[src/rtl/llc_mem_bridge_pkg.sv]
// Shared constants and payload types for the llc_core memory-side bridge.
// LINE_W / BEAT_W / BEATS / OFF_W describe the line-to-beat geometry; the
// mem_* structs describe the payloads of the beat-serial memory port.
package llc_mem_bridge_pkg;

    localparam int LINE_ADDR_W = 28;
    localparam int LINE_W      = 128;
    localparam int BEAT_W      = 32;
    localparam int HPROT_W     = 4;
    localparam int BEATS       = LINE_W / BEAT_W;
    localparam int OFF_W       = $clog2(LINE_W / 8);
    localparam int CNT_W       = $clog2(BEATS);
    localparam int MEM_ADDR_W  = LINE_ADDR_W + OFF_W;
    localparam int LEN_W       = 8;

    typedef enum logic [2:0] {
        S_IDLE,
        S_CMD,
        S_WDATA,
        S_WACK,
        S_RDATA,
        S_RSP
    } state_t;

    typedef struct packed {
        logic                  write;
        logic [MEM_ADDR_W-1:0] addr;
        logic [HPROT_W-1:0]    hprot;
        logic [LEN_W-1:0]      len;
    } mem_cmd_t;

    typedef struct packed {
        logic [BEAT_W-1:0] data;
        logic              last;
    } mem_wdata_t;

    typedef struct packed {
        logic [BEAT_W-1:0] data;
        logic              last;
    } mem_rdata_t;

endpackage

[src/rtl/llc_mem_bridge_if.sv]
// Bundle of every handshake channel around the bridge: the core's line
// request/response channels plus the memory cmd/wdata/rdata/wack channels.
//   slave  : view used by the bridge (serves core requests, drives memory)
//   master : view used by the environment (core + memory)
interface llc_mem_bridge_if;
    import llc_mem_bridge_pkg::*;

    logic                   llc_mem_req_valid;
    logic                   llc_mem_req_ready;
    logic                   llc_mem_req_hwrite;
    logic [LINE_ADDR_W-1:0] llc_mem_req_addr;
    logic [HPROT_W-1:0]     llc_mem_req_hprot;
    logic [LINE_W-1:0]      llc_mem_req_line;

    logic                   llc_mem_rsp_valid;
    logic                   llc_mem_rsp_ready;
    logic [LINE_W-1:0]      llc_mem_rsp_line;

    logic                   mem_cmd_valid;
    logic                   mem_cmd_ready;
    logic                   mem_cmd_write;
    logic [MEM_ADDR_W-1:0]  mem_cmd_addr;
    logic [HPROT_W-1:0]     mem_cmd_hprot;
    logic [LEN_W-1:0]       mem_cmd_len;

    logic                   mem_wdata_valid;
    logic                   mem_wdata_ready;
    logic [BEAT_W-1:0]      mem_wdata;
    logic                   mem_wdata_last;

    logic                   mem_rdata_valid;
    logic                   mem_rdata_ready;
    logic [BEAT_W-1:0]      mem_rdata;
    logic                   mem_rdata_last;

    logic                   mem_wack_valid;
    logic                   mem_wack_ready;

    modport slave (
        input  llc_mem_req_valid, llc_mem_req_hwrite, llc_mem_req_addr,
               llc_mem_req_hprot, llc_mem_req_line, llc_mem_rsp_ready,
               mem_cmd_ready, mem_wdata_ready, mem_rdata_valid, mem_rdata,
               mem_rdata_last, mem_wack_valid,
        output llc_mem_req_ready, llc_mem_rsp_valid, llc_mem_rsp_line,
               mem_cmd_valid, mem_cmd_write, mem_cmd_addr, mem_cmd_hprot,
               mem_cmd_len, mem_wdata_valid, mem_wdata, mem_wdata_last,
               mem_rdata_ready, mem_wack_ready
    );

    modport master (
        output llc_mem_req_valid, llc_mem_req_hwrite, llc_mem_req_addr,
               llc_mem_req_hprot, llc_mem_req_line, llc_mem_rsp_ready,
               mem_cmd_ready, mem_wdata_ready, mem_rdata_valid, mem_rdata,
               mem_rdata_last, mem_wack_valid,
        input  llc_mem_req_ready, llc_mem_rsp_valid, llc_mem_rsp_line,
               mem_cmd_valid, mem_cmd_write, mem_cmd_addr, mem_cmd_hprot,
               mem_cmd_len, mem_wdata_valid, mem_wdata, mem_wdata_last,
               mem_rdata_ready, mem_wack_ready
    );

endinterface

[src/rtl/llc_line_serdes.sv]
// Line buffer plus beat counter. Serialises a latched writeback line into
// beats (beat 0 = LSBs) and assembles returned read beats into a line.
// Ports:
//   clk, rst     clock, synchronous active-high reset
//   load_i       latch line_i into the buffer (request accept)
//   line_i       writeback line from the core
//   clr_i        clear the beat counter (command accept)
//   wr_adv_i     a write beat was accepted, advance the counter
//   rd_push_i    a read beat was accepted, store it and advance the counter
//   rd_beat_i    read beat data
//   wbeat_o      current write beat slice and "counter at last beat" flag
//   line_o       buffer contents (assembled fill line)
module llc_line_serdes
    import llc_mem_bridge_pkg::*;
(
    input  logic              clk,
    input  logic              rst,
    input  logic              load_i,
    input  logic [LINE_W-1:0] line_i,
    input  logic              clr_i,
    input  logic              wr_adv_i,
    input  logic              rd_push_i,
    input  logic [BEAT_W-1:0] rd_beat_i,
    output mem_wdata_t        wbeat_o,
    output logic [LINE_W-1:0] line_o
);

    logic [BEATS-1:0][BEAT_W-1:0] line_q, line_d;
    logic [CNT_W-1:0]             cnt_q, cnt_d;
    logic                         at_last;

    assign at_last = (cnt_q == CNT_W'(BEATS - 1));

    always_comb begin
        line_d = line_q;
        cnt_d  = cnt_q;
        if (load_i)
            line_d = line_i;
        if (rd_push_i)
            line_d[cnt_q] = rd_beat_i;
        // Wrap to 0 only after the final beat so the counter is clean for
        // the next transaction even if BEATS is not a power of two.
        if (clr_i)
            cnt_d = '0;
        else if (wr_adv_i || rd_push_i)
            cnt_d = at_last ? '0 : cnt_q + CNT_W'(1);
    end

    always_ff @(posedge clk) begin
        if (rst) begin
            line_q <= '0;
            cnt_q  <= '0;
        end else begin
            line_q <= line_d;
            cnt_q  <= cnt_d;
        end
    end

    assign wbeat_o.data = line_q[cnt_q];
    assign wbeat_o.last = at_last;
    assign line_o       = line_q;

endmodule

[src/rtl/llc_mem_bridge.sv]
// Bridge between llc_core's line-granular memory channel and a beat-serial
// ready/valid memory port. One transaction in flight: writebacks are sent
// as cmd + BEATS write beats and retire silently on the write ack; fills are
// sent as cmd, BEATS read beats are gathered, and the line is returned.
// Ports:
//   clk, rst  clock, synchronous active-high reset
//   bus       all core/memory channels (llc_mem_bridge_if.slave)
//   err       sticky flag: mem_rdata_last disagreed with the beat count
module llc_mem_bridge
    import llc_mem_bridge_pkg::*;
(
    input  logic             clk,
    input  logic             rst,
    llc_mem_bridge_if.slave  bus,
    output logic             err
);

    state_t                 state_q;
    logic                   req_ready_q;
    logic                   cmd_valid_q;
    logic                   wdata_valid_q;
    logic                   wack_ready_q;
    logic                   rdata_ready_q;
    logic                   rsp_valid_q;
    logic                   err_q;
    logic                   hwrite_q;
    logic [LINE_ADDR_W-1:0] addr_q;
    logic [HPROT_W-1:0]     hprot_q;

    logic req_fire, cmd_fire, wdata_fire, wack_fire, rdata_fire, rsp_fire;

    mem_wdata_t        wbeat;
    mem_rdata_t        rbeat;
    mem_cmd_t          cmd;
    logic [LINE_W-1:0] line;

    // All valid/ready outputs are registered, so fires never loop back
    // combinationally into the far side.
    assign req_fire   = bus.llc_mem_req_valid & req_ready_q;
    assign cmd_fire   = cmd_valid_q & bus.mem_cmd_ready;
    assign wdata_fire = wdata_valid_q & bus.mem_wdata_ready;
    assign wack_fire  = bus.mem_wack_valid & wack_ready_q;
    assign rdata_fire = bus.mem_rdata_valid & rdata_ready_q;
    assign rsp_fire   = rsp_valid_q & bus.llc_mem_rsp_ready;

    assign rbeat = '{data: bus.mem_rdata, last: bus.mem_rdata_last};

    llc_line_serdes u_serdes (
        .clk       (clk),
        .rst       (rst),
        .load_i    (req_fire),
        .line_i    (bus.llc_mem_req_line),
        .clr_i     (cmd_fire),
        .wr_adv_i  (wdata_fire),
        .rd_push_i (rdata_fire),
        .rd_beat_i (rbeat.data),
        .wbeat_o   (wbeat),
        .line_o    (line)
    );

    always_ff @(posedge clk) begin
        if (rst) begin
            state_q       <= S_IDLE;
            req_ready_q   <= 1'b1;
            cmd_valid_q   <= 1'b0;
            wdata_valid_q <= 1'b0;
            wack_ready_q  <= 1'b0;
            rdata_ready_q <= 1'b0;
            rsp_valid_q   <= 1'b0;
            err_q         <= 1'b0;
            hwrite_q      <= 1'b0;
            addr_q        <= '0;
            hprot_q       <= '0;
        end else begin
            // The beat count ends a read; a last flag that disagrees with
            // it is only flagged, the transfer carries on regardless.
            if (rdata_fire && (rbeat.last != wbeat.last))
                err_q <= 1'b1;

            case (state_q)
                S_IDLE: if (req_fire) begin
                    hwrite_q    <= bus.llc_mem_req_hwrite;
                    addr_q      <= bus.llc_mem_req_addr;
                    hprot_q     <= bus.llc_mem_req_hprot;
                    req_ready_q <= 1'b0;
                    cmd_valid_q <= 1'b1;
                    state_q     <= S_CMD;
                end
                S_CMD: if (cmd_fire) begin
                    cmd_valid_q <= 1'b0;
                    if (hwrite_q) begin
                        wdata_valid_q <= 1'b1;
                        state_q       <= S_WDATA;
                    end else begin
                        rdata_ready_q <= 1'b1;
                        state_q       <= S_RDATA;
                    end
                end
                S_WDATA: if (wdata_fire && wbeat.last) begin
                    wdata_valid_q <= 1'b0;
                    wack_ready_q  <= 1'b1;
                    state_q       <= S_WACK;
                end
                S_WACK: if (wack_fire) begin
                    wack_ready_q <= 1'b0;
                    req_ready_q  <= 1'b1;
                    state_q      <= S_IDLE;
                end
                S_RDATA: if (rdata_fire && wbeat.last) begin
                    rdata_ready_q <= 1'b0;
                    rsp_valid_q   <= 1'b1;
                    state_q       <= S_RSP;
                end
                S_RSP: if (rsp_fire) begin
                    rsp_valid_q <= 1'b0;
                    req_ready_q <= 1'b1;
                    state_q     <= S_IDLE;
                end
                default: begin
                    req_ready_q   <= 1'b1;
                    cmd_valid_q   <= 1'b0;
                    wdata_valid_q <= 1'b0;
                    wack_ready_q  <= 1'b0;
                    rdata_ready_q <= 1'b0;
                    rsp_valid_q   <= 1'b0;
                    state_q       <= S_IDLE;
                end
            endcase
        end
    end

    assign cmd = '{write: hwrite_q,
                   addr:  {addr_q, {OFF_W{1'b0}}},
                   hprot: hprot_q,
                   len:   LEN_W'(BEATS - 1)};

    assign bus.llc_mem_req_ready = req_ready_q;
    assign bus.llc_mem_rsp_valid = rsp_valid_q;
    assign bus.llc_mem_rsp_line  = line;

    assign bus.mem_cmd_valid   = cmd_valid_q;
    assign bus.mem_cmd_write   = cmd.write;
    assign bus.mem_cmd_addr    = cmd.addr;
    assign bus.mem_cmd_hprot   = cmd.hprot;
    assign bus.mem_cmd_len     = cmd.len;

    assign bus.mem_wdata_valid = wdata_valid_q;
    assign bus.mem_wdata       = wbeat.data;
    assign bus.mem_wdata_last  = wbeat.last;

    assign bus.mem_rdata_ready = rdata_ready_q;
    assign bus.mem_wack_ready  = wack_ready_q;

    assign err = err_q;

endmodule
[src/flat_wrapper.sv]
// flat-port wrapper written by rule: the top's interface ports become plain ports
module llc_mem_bridge_flat import llc_mem_bridge_pkg::*;
  (clk, rst, err, bus_llc_mem_req_valid, bus_llc_mem_req_hwrite, bus_llc_mem_req_addr, bus_llc_mem_req_hprot, bus_llc_mem_req_line, bus_llc_mem_rsp_ready, bus_mem_cmd_ready, bus_mem_wdata_ready, bus_mem_rdata_valid, bus_mem_rdata, bus_mem_rdata_last, bus_mem_wack_valid, bus_llc_mem_req_ready, bus_llc_mem_rsp_valid, bus_llc_mem_rsp_line, bus_mem_cmd_valid, bus_mem_cmd_write, bus_mem_cmd_addr, bus_mem_cmd_hprot, bus_mem_cmd_len, bus_mem_wdata_valid, bus_mem_wdata, bus_mem_wdata_last, bus_mem_rdata_ready, bus_mem_wack_ready);
  llc_mem_bridge_if bus_i ();
  input  logic clk;
  input  logic rst;
  output logic err;
  input wire logic [$bits(bus_i.llc_mem_req_valid)-1:0] bus_llc_mem_req_valid;
  input wire logic [$bits(bus_i.llc_mem_req_hwrite)-1:0] bus_llc_mem_req_hwrite;
  input wire logic [$bits(bus_i.llc_mem_req_addr)-1:0] bus_llc_mem_req_addr;
  input wire logic [$bits(bus_i.llc_mem_req_hprot)-1:0] bus_llc_mem_req_hprot;
  input wire logic [$bits(bus_i.llc_mem_req_line)-1:0] bus_llc_mem_req_line;
  input wire logic [$bits(bus_i.llc_mem_rsp_ready)-1:0] bus_llc_mem_rsp_ready;
  input wire logic [$bits(bus_i.mem_cmd_ready)-1:0] bus_mem_cmd_ready;
  input wire logic [$bits(bus_i.mem_wdata_ready)-1:0] bus_mem_wdata_ready;
  input wire logic [$bits(bus_i.mem_rdata_valid)-1:0] bus_mem_rdata_valid;
  input wire logic [$bits(bus_i.mem_rdata)-1:0] bus_mem_rdata;
  input wire logic [$bits(bus_i.mem_rdata_last)-1:0] bus_mem_rdata_last;
  input wire logic [$bits(bus_i.mem_wack_valid)-1:0] bus_mem_wack_valid;
  output wire logic [$bits(bus_i.llc_mem_req_ready)-1:0] bus_llc_mem_req_ready;
  output wire logic [$bits(bus_i.llc_mem_rsp_valid)-1:0] bus_llc_mem_rsp_valid;
  output wire logic [$bits(bus_i.llc_mem_rsp_line)-1:0] bus_llc_mem_rsp_line;
  output wire logic [$bits(bus_i.mem_cmd_valid)-1:0] bus_mem_cmd_valid;
  output wire logic [$bits(bus_i.mem_cmd_write)-1:0] bus_mem_cmd_write;
  output wire logic [$bits(bus_i.mem_cmd_addr)-1:0] bus_mem_cmd_addr;
  output wire logic [$bits(bus_i.mem_cmd_hprot)-1:0] bus_mem_cmd_hprot;
  output wire logic [$bits(bus_i.mem_cmd_len)-1:0] bus_mem_cmd_len;
  output wire logic [$bits(bus_i.mem_wdata_valid)-1:0] bus_mem_wdata_valid;
  output wire logic [$bits(bus_i.mem_wdata)-1:0] bus_mem_wdata;
  output wire logic [$bits(bus_i.mem_wdata_last)-1:0] bus_mem_wdata_last;
  output wire logic [$bits(bus_i.mem_rdata_ready)-1:0] bus_mem_rdata_ready;
  output wire logic [$bits(bus_i.mem_wack_ready)-1:0] bus_mem_wack_ready;
  assign bus_i.llc_mem_req_valid = bus_llc_mem_req_valid;
  assign bus_i.llc_mem_req_hwrite = bus_llc_mem_req_hwrite;
  assign bus_i.llc_mem_req_addr = bus_llc_mem_req_addr;
  assign bus_i.llc_mem_req_hprot = bus_llc_mem_req_hprot;
  assign bus_i.llc_mem_req_line = bus_llc_mem_req_line;
  assign bus_i.llc_mem_rsp_ready = bus_llc_mem_rsp_ready;
  assign bus_i.mem_cmd_ready = bus_mem_cmd_ready;
  assign bus_i.mem_wdata_ready = bus_mem_wdata_ready;
  assign bus_i.mem_rdata_valid = bus_mem_rdata_valid;
  assign bus_i.mem_rdata = bus_mem_rdata;
  assign bus_i.mem_rdata_last = bus_mem_rdata_last;
  assign bus_i.mem_wack_valid = bus_mem_wack_valid;
  assign bus_llc_mem_req_ready = bus_i.llc_mem_req_ready;
  assign bus_llc_mem_rsp_valid = bus_i.llc_mem_rsp_valid;
  assign bus_llc_mem_rsp_line = bus_i.llc_mem_rsp_line;
  assign bus_mem_cmd_valid = bus_i.mem_cmd_valid;
  assign bus_mem_cmd_write = bus_i.mem_cmd_write;
  assign bus_mem_cmd_addr = bus_i.mem_cmd_addr;
  assign bus_mem_cmd_hprot = bus_i.mem_cmd_hprot;
  assign bus_mem_cmd_len = bus_i.mem_cmd_len;
  assign bus_mem_wdata_valid = bus_i.mem_wdata_valid;
  assign bus_mem_wdata = bus_i.mem_wdata;
  assign bus_mem_wdata_last = bus_i.mem_wdata_last;
  assign bus_mem_rdata_ready = bus_i.mem_rdata_ready;
  assign bus_mem_wack_ready = bus_i.mem_wack_ready;
  llc_mem_bridge u_core (.clk(clk), .rst(rst), .bus(bus_i), .err(err));
endmodule
[config.mk]
export PLATFORM = ihp-sg13g2
export DESIGN_NAME = llc_mem_bridge_flat
export DESIGN_NICKNAME = d
export VERILOG_FILES = /design/src/rtl/llc_mem_bridge_pkg.sv /design/src/rtl/llc_mem_bridge_if.sv /design/src/rtl/llc_line_serdes.sv /design/src/rtl/llc_mem_bridge.sv /design/src/flat_wrapper.sv
export SDC_FILE = /design/constraint.sdc
export NUM_CORES = 1
export LEC_CHECK = 0
export BUFFER_PORTS_ARGS = -buffer_cell sg13g2_buf_2
export CELL_PAD_IN_SITES_DETAIL_PLACEMENT = 0
export CELL_PAD_IN_SITES_GLOBAL_PLACEMENT = 1
export CORE_MARGIN = 22
export CORE_UTILIZATION = 40
export DETAILED_ROUTE_END_ITERATION = 16
export MAX_ROUTING_LAYER = Metal4
export PLACE_DENSITY = 0.87
export SLEW_MARGIN = 30
export SYNTH_ARGS = -nofsm -noshare
export SYNTH_HDL_FRONTEND = slang
export SYNTH_HIERARCHICAL = 1
export SYNTH_SLANG_ARGS = --single-unit
[constraint.sdc]
create_clock -name clk -period 3.5 [get_ports clk]
set_input_delay 0 -clock clk [delete_from_list [all_inputs] [get_ports clk]]
set_output_delay 0 -clock clk [all_outputs]
set_load 0.01 [all_outputs]
==> metrics.cfg, run 1 <==
[detailed_routing]
drtIter0Drc=773
first_pass_iters=4
final_antenna_net_count=0
viasPerCell=5.796
wl_um=61090
wire_per_inst_um=32.81
vias=10790
drc=0

[grt]
busiest_layer=Metal2
grt_usage_pct=16.17
use_metal3_pct=19.23
grt-ovfl-total=0
grt_pass1_wl_um=88030
antenna_found_initial=0
metal4_usage_pct=0.2447
grtUsagemetal2_pct=28.18
grt_pass1_vias=11120
grt_max_degree=17

[power]
total_power_w=0.006742
powerDensity_nw_per_um2=245.0
p_leak_nw=1354
power_frac_comb_pct=21.9
sequentialPowerShare_pct=47.4
net-switching-power_w=0.001610
p_int_w=0.005130
pwr-share-clk_pct=30.7
ir_drop_uv=3397
power_switching_share_pct=23.89

[synthesis]
synth.top_cell.area_share_pct=46.15
ys_top_cells_by_area=dfrbpq_1 (46%), a221oi_1 (10%), mux4_1 (6.6%)
netlist_area_um2=18360
ys_seq_elements=173
ys_seq_area_share_pct=46.15
syn_avg_cell_area_um2=18.57
yosys_most_used_dff=dfrbpq_1
syn_inst=989
yosysTopAreaCell=dfrbpq_1
synth_warnings=5
ys_types=37
yosys-top-cells-count=dfrbpq_1 (173), a221oi_1 (130), nor2_1 (104), o21ai_1 (72), nand2b_1 (67)
yosysMostFrequentCell=dfrbpq_1

[floorplanning]
io_pins=415
core_um2=45320
die_w_um=258.3
taps=0
rows=56
die_y_um=258.3
die-area_um2=66700
start_util_pct=40.52

[final_layout]
finalInstanceArea_um2=27520
fin_nets=2053
area_growth_pct=49.88
n_antenna_cell=0
final_cells=1862
drive_above_1_share_pct=29.54

[clock_tree]
cts_made_buffers=49
cts_resized=0
postCtsSetupRepairBufs=0
cts.sinks=173
clock_path_buffers=3
cts_tree=built
ctsHtreeMaxLevel=5
cts-root-buf=buf_8
clk_pin_slew_ns=0.03
clk_latency_ns=0.37

[placed_design]
placed_area_um2=22680
dp.cells=1600
place_congestion=0.7528
dp_hpwl_um=45330
port-buffer-count=402

[setup_path]
crit_required_ns=3.75
worstSetupStartpointType=flop
r2r_end=u_core/u_serdes/line_o[104]$_SDFF_PP0_
worst-path-max-fanout=8
arrival_ns=2.46
rr_startpoint=u_core/u_serdes/cnt_q[1]$_SDFFE_PP0P_
cp-startpoint=u_core/u_serdes/cnt_q[1]$_SDFFE_PP0P_
ff2ff_setup_slack_ns=1.29
end_kind=flop
reg2reg_depth=7
crit_type=reg -> reg

[sta]
slew_headroom_pct=77.10
finalSetupViolCount=0
drv_slew=0
finalHoldViolations=0
hold_ws_ns=0.02825
fmax_ghz=0.4516
tightest_slew_ns=0.5741
fin_crit_sh_pct=63.26
rsz0062_at_grt=no
finalClockSkew_ns=0.006407
drv_fanout=1
period_needed_ns=2.214
tns_ns=0

[min_path]
hold_end=u_core/bus.mem_rdata_ready$_SDFFE_PP0P_
holdPathStages=5
min-delay-start=bus_mem_rdata_valid
hp-class=in -> reg

[outcome]
violations=fanout limit
status=complete, but fails checks

[run]
maxCapViolCount=0

[kinds of logic after synthesis]
logic type | synth area share (%)
buffers and inverters | 9.653
XOR/XNOR | 0.1581
other | 0.1186
AO/OA/AOI/OAI | 17.12
flip-flops | 46.15
multiplexers | 6.738
AND/OR/NAND/NOR | 20.06
[timing repair]
item / 4_1_cts / 5_1_grt
endpoints found under the setup margin: 0 / 0
hold buffers: 200 / 0
hold endpoints to repair: 170 / 0
[layer usage]
layer / routed length [um] / share of wire [%] / vias to the layer above
Metal4: 1788 / 2.9 / 0
Metal3: 28900 / 47 / 342
Metal5: 0 / 0 / -
Metal1: - / - / 5324
Metal2: 30400 / 50 / 5126
[how the worst max path moves through the flow]
stage	to	slack, ns	cells after the start
floorplan	u_core/state_q[0]$_SDFFE_PP0P_	2.10	10
global route	u_core/u_serdes/line_o[102]$_SDFF_PP0_	1.07	7
finish	u_core/u_serdes/line_o[104]$_SDFF_PP0_	1.29	7
CTS	u_core/u_serdes/line_o[104]$_SDFF_PP0_	1.24	7
detailed placement	u_core/u_serdes/line_o[104]$_SDFF_PP0_	1.63	6
global placement	u_core/u_serdes/line_o[102]$_SDFF_PP0_	1.77	6
[final cells by class]
type | count | area (um2)
Fill cell | 2209 | 17790
Sequential cell | 173 | 8475
Multi-Input combinational cell | 684 | 8094
Timing Repair Buffer | 750 | 7987
Clock buffer | 49 | 1504
Tie cell | 185 | 1343
Clock inverter | 13 | 70.76
Inverter | 8 | 48.99
[power groups by stage]
stage | clock network (W) | logic, W | registers (W)
2_1_floorplan | 0 | 0.000779 | 0.00322
3_3_place_gp | 0 | 0.00125 | 0.00320
3_5_place_dp | 0 | 0.00127 | 0.00321
4_1_cts | 0.00208 | 0.00144 | 0.00319
5_1_grt | 0.00217 | 0.00159 | 0.00322
6_report | 0.00207 | 0.00148 | 0.00320
[worst max-delay path, cell delays in order (launching register included)]
cell           delay [ns]
dfrbpq_1             0.26
buf_1                0.30
nand3_1              0.58
buf_1                0.27
buf_1                0.15
nor2_1               0.08
nor3_1               0.05
dlygate4sd3_1        0.40
[placed cells by master (no fill, tap or decap), types with 7 or more instances in the layout]
| cell type | synthesis | routed |
|---|---|---|
| buf_2 | 45 | 402 |
| dlygate4sd3_1 | 0 | 200 |
| tiehi | 2 | 175 |
| dfrbpq_1 | 173 | 173 |
| buf_1 | 34 | 148 |
| a221oi_1 | 130 | 130 |
| nor2_1 | 104 | 104 |
| o21ai_1 | 72 | 72 |
| nand2b_1 | 67 | 67 |
| nor2b_1 | 64 | 64 |
| nor3_1 | 42 | 42 |
| nand2_1 | 38 | 38 |
| buf_8 | 20 | 33 |
| mux4_1 | 32 | 32 |
| nand2_2 | 31 | 31 |
| a21oi_2 | 30 | 30 |
| nor3_2 | 29 | 29 |
| inv_1 | 5 | 18 |
| buf_16 | 9 | 16 |
| a21oi_1 | 16 | 16 |
| tielo | 1 | 10 |
| and2_1 | 7 | 7 |
[through the flow]
| stage | util, % | setup slack (ns) |
|---|---|---|
| after floorplan | - | 2.104 |
| after global placement | 50.05 | 1.766 |
| after detailed placement | 50.05 | 1.625 |
| after CTS | 60.73 | 1.243 |
| after global routing | 60.73 | 1.071 |
| final | 60.73 | 1.286 |
[flip-flops by register name, summed over array words and instances, names as in the netlist]
signal,cells
u_core/u_serdes/line_o,128
u_core/addr_q,28
u_core/bus.mem_cmd_hprot,4
u_core/state_q,3
u_core/u_serdes/cnt_q,2
u_core/bus.llc_mem_req_ready,1
u_core/bus.llc_mem_rsp_valid,1
u_core/bus.mem_cmd_valid,1
u_core/bus.mem_cmd_write,1
u_core/bus.mem_rdata_ready,1
u_core/bus.mem_wack_ready,1
u_core/bus.mem_wdata_valid,1
u_core/err,1
No activity file was read; power rests on OpenSTA's default activity.
==> inputs of run 2 (changes only) <==
Settings changed: ABC_AREA set to 1, CORE_UTILIZATION 40 to 39.
Clock period 3.5 ns to 2.3 ns, I/O delays scaled along.
==> run 2 against run 1 <==
  * Synthesized cell count increased by 45%
  * Global-route usage increased by 0.39 points
  * Synthesized area increased by 7.9%
  * Wire length increased by 10%
  * Clock power increased by 51%
  * Sequential share of layout area decreased by 3.0 points
  * Combinational power increased by 130%
  * Fmax increased by 3.0%
  * Critical path depth increased by 4
  * Worst setup slack got worse by 1.1 ns
  * Register-to-register slack got worse by 1.1 ns
  * Critical path type unchanged
  * The flow still finishes with violations (fanout limit)
  * Sequential power increased by 60%
==> metrics.cfg, run 2 <==
[grt]
grt_pass1_vias=13560  ; +22%
antenna_found_initial=0  ; unchanged
grt-ovfl-total=0  ; unchanged
grt_pass1_wl_um=100600  ; +14%
grt_usage_pct=16.56  ; +0.39 points
grt_max_degree=17  ; unchanged

[synthesis]
syn_inst=1433  ; +45%
ys_top_cells_by_area=dfrbpq_1 (43%), nand2_1 (17%), nand3_1 (11%)
yosysTopAreaCell=dfrbpq_1
ys_types=27  ; -27%
ys_seq_area_share_pct=42.76  ; -3.4 points
syn_avg_cell_area_um2=13.83  ; -26%
netlist_area_um2=19820  ; +7.9%
yosys_most_used_dff=dfrbpq_1
yosysMostFrequentCell=nand2_1
yosys-top-cells-count=nand2_1 (466), nand3_1 (243), dfrbpq_1 (173), a21oi_1 (123), inv_1 (78)
synth_warnings=5  ; unchanged
synth.top_cell.area_share_pct=42.76  ; -3.4 points
ys_seq_elements=173  ; unchanged

[detailed_routing]
wl_metal2_um=34190  ; +12%
final_antenna_net_count=0  ; unchanged
highest_layer=Metal4
wl_metal4_um=2469  ; +38%
first_pass_iters=4  ; unchanged
wl_um=67310  ; +10%
wire_per_inst_um=27.97  ; -15%
drtIter0Drc=865  ; +12%
vias=13130  ; +22%
drc=0  ; unchanged
viasPerCell=5.453  ; -5.9%
metal3_length_um=30650  ; +6.0%

[setup_path]
crit_type=reg -> reg
slowest_stage=dlygate4sd3_1
worst-path-max-fanout=8  ; unchanged
cp_common_cell=buf_1
slowest_delay_ns=0.38  ; -0.20 ns
end_kind=flop
arrival_ns=2.39  ; -0.07 ns
crit_required_ns=2.54  ; -1.21 ns
worstSetupStartpointType=flop
cp_top_family=buffers and inverters
critPathBufInv=7  ; +3
path_cells=nand2_1 > inv_1 > buf_1 > buf_1 > buf_1 > buf_1 > buf_1 > nand3_1 > nand2_1 > dlygate4sd3_1 > a21oi_1

[floorplanning]
die_w_um=269.4  ; +4.3%
die-area_um2=72600  ; +8.8%
core_um2=50210  ; +11%
die_y_um=269.4  ; +4.3%
io_pins=415  ; unchanged
taps=0  ; unchanged
start_util_pct=39.48  ; -1.0 points
rows=59  ; +5.4%

[final_layout]
layout_commonest_cell=nand2_1
fin_nets=2598  ; +27%
finalInstanceArea_um2=30480  ; +11%
multiInputGateArea_um2=8954  ; +11%
drive_above_1_share_pct=22.60  ; -6.9 points
fin_util_pct=60.71  ; about the same
final_cells=2407  ; +29%
n_antenna_cell=0  ; unchanged
fillers=2645  ; +20%
area_growth_pct=53.76
regArea_um2=8475  ; unchanged
layout_common_cells=nand2_1 (466), buf_2 (411), dlygate4sd3_1 (285)
largest_register_ffs=128  ; unchanged

[placed_design]
dp.cells=2060  ; +29%
placed_area_um2=24250  ; +6.9%
dp_hpwl_um=50500  ; +11%
port-buffer-count=402  ; unchanged
place_congestion=0.7851  ; +4.3%

[clock_tree]
cts_tree=built
clk_latency_ns=0.37  ; about the same
ctsHtreeMaxLevel=5  ; unchanged
cts-root-buf=buf_8
clk_pin_slew_ns=0.03  ; about the same
cts_made_buffers=49  ; unchanged
clock_path_buffers=3  ; unchanged
postCtsSetupRepairBufs=0  ; unchanged
cts.sinks=173  ; unchanged

[sta]
fin_crit_sh_pct=93.49  ; +30 points
rsz0062_at_grt=no
drv_fanout=1  ; unchanged
tns_ns=0  ; unchanged
slew_headroom_pct=79.73  ; +2.6 points
period_needed_ns=2.150  ; -0.06401 ns
fmax_ghz=0.4651  ; +3.0%
finalHoldViolations=0  ; unchanged
finalClockSkew_ns=0.005274  ; -0.001132 ns
finalSetupViolCount=0  ; unchanged
tightest_slew_ns=0.5082  ; -0.06595 ns
drv_slew=0  ; unchanged

[run]
maxCapViolCount=0  ; unchanged

[power]
powerDensity_nw_per_um2=381.6  ; +56%
ir_drop_uv=9646  ; +180%
total_power_w=0.01163  ; +72%
p_leak_nw=1476  ; +9.0%

[outcome]
violations=fanout limit
status=complete, but fails checks

[min_path]
hp-class=in -> reg

[run 2: cell types whose count changed after synthesis, sizes merged, moves of 63 or more]
| cell | change |
|---|---|
| a22oi | +63 |
| nand2b | -67 |
| a21oi | +125 |
| a221oi | -130 |
| nand3 | +240 |
| nor3 | -64 |
| nor2 | -87 |
| inv | +77 |
| nand2 | +414 |
[run 2: cells by family (layout without fill, tap and decap cells)]
kind of cell           Yosys count  in the layout  share of synthesized area, %
AOI/OAI and AO/OA              271            271                         14.30
other                            3            185                        0.1099
and+or+nand+nor                762            762                         30.87
buffers and inverters          224           1016                         11.96
DFF                            173            173                         42.76
[run 2: where the power goes]
part           switching (W)  total (W)  internal (W)
clock network        0.00104    0.00312       0.00208
registers           0.000303    0.00512       0.00482
logic                0.00182    0.00339       0.00157
[run 2: what timing repair did]
item	in CTS	in global routing
hold endpoints to repair	166	0
hold buffers	285	0
resized for setup	0	0
[run 2: path summary, 6_finish.rpt]
kind                                           start                                     to  slack (ns)  depth (start not counted)
max          u_core/bus.mem_rdata_ready$_SDFFE_PP0P_  u_core/u_serdes/line_o[26]$_SDFF_PP0_        0.15                         11
min                                bus_mem_rdata[10]  u_core/u_serdes/line_o[10]$_SDFF_PP0_        0.03                          5
max reg2reg  u_core/bus.mem_rdata_ready$_SDFFE_PP0P_  u_core/u_serdes/line_o[26]$_SDFF_PP0_        0.15                         11
min reg2reg            u_core/addr_q[2]$_SDFFE_PP0P_          u_core/addr_q[2]$_SDFFE_PP0P_        0.28                          2
[run 2: final cells by class]
type | count | area share, %
clock buffer | 49 | 4.935
clock inverter | 13 | 0.2322
sequential | 173 | 27.81
multi-input combinational | 1033 | 29.38
tie | 185 | 4.405
inverter | 85 | 1.595
timing repair buffer | 869 | 31.65
[run 2: layer usage]
metal | GRT usage [%] | up-vias
Metal4 | 0.2745 | 0
Metal5 | - | -
Metal3 | 19.51 | 391
Metal1 | - | 6634
Metal2 | 29.09 | 6101
[run 2: worst reg2reg max path, stage by stage, from the launching register on]
cell and delay [ns]:
dfrbpq_1 0.21, nand2_1 0.08, inv_1 0.18, buf_1 0.16
buf_1 0.16, buf_1 0.22, buf_1 0.18, buf_1 0.19
nand3_1 0.12, nand2_1 0.06, dlygate4sd3_1 0.38, a21oi_1 0.07
[run 2: through the flow]
step / setup WS, ns / hold slack (ns)
floorplan: 1.023 / 0.05272
global route: 0.02666 / 0.01613
global placement: 0.6749 / 0.2064
finish: 0.1498 / 0.02847
detailed placement: 0.5926 / 0.2106
CTS: 0.2189 / 0.001654
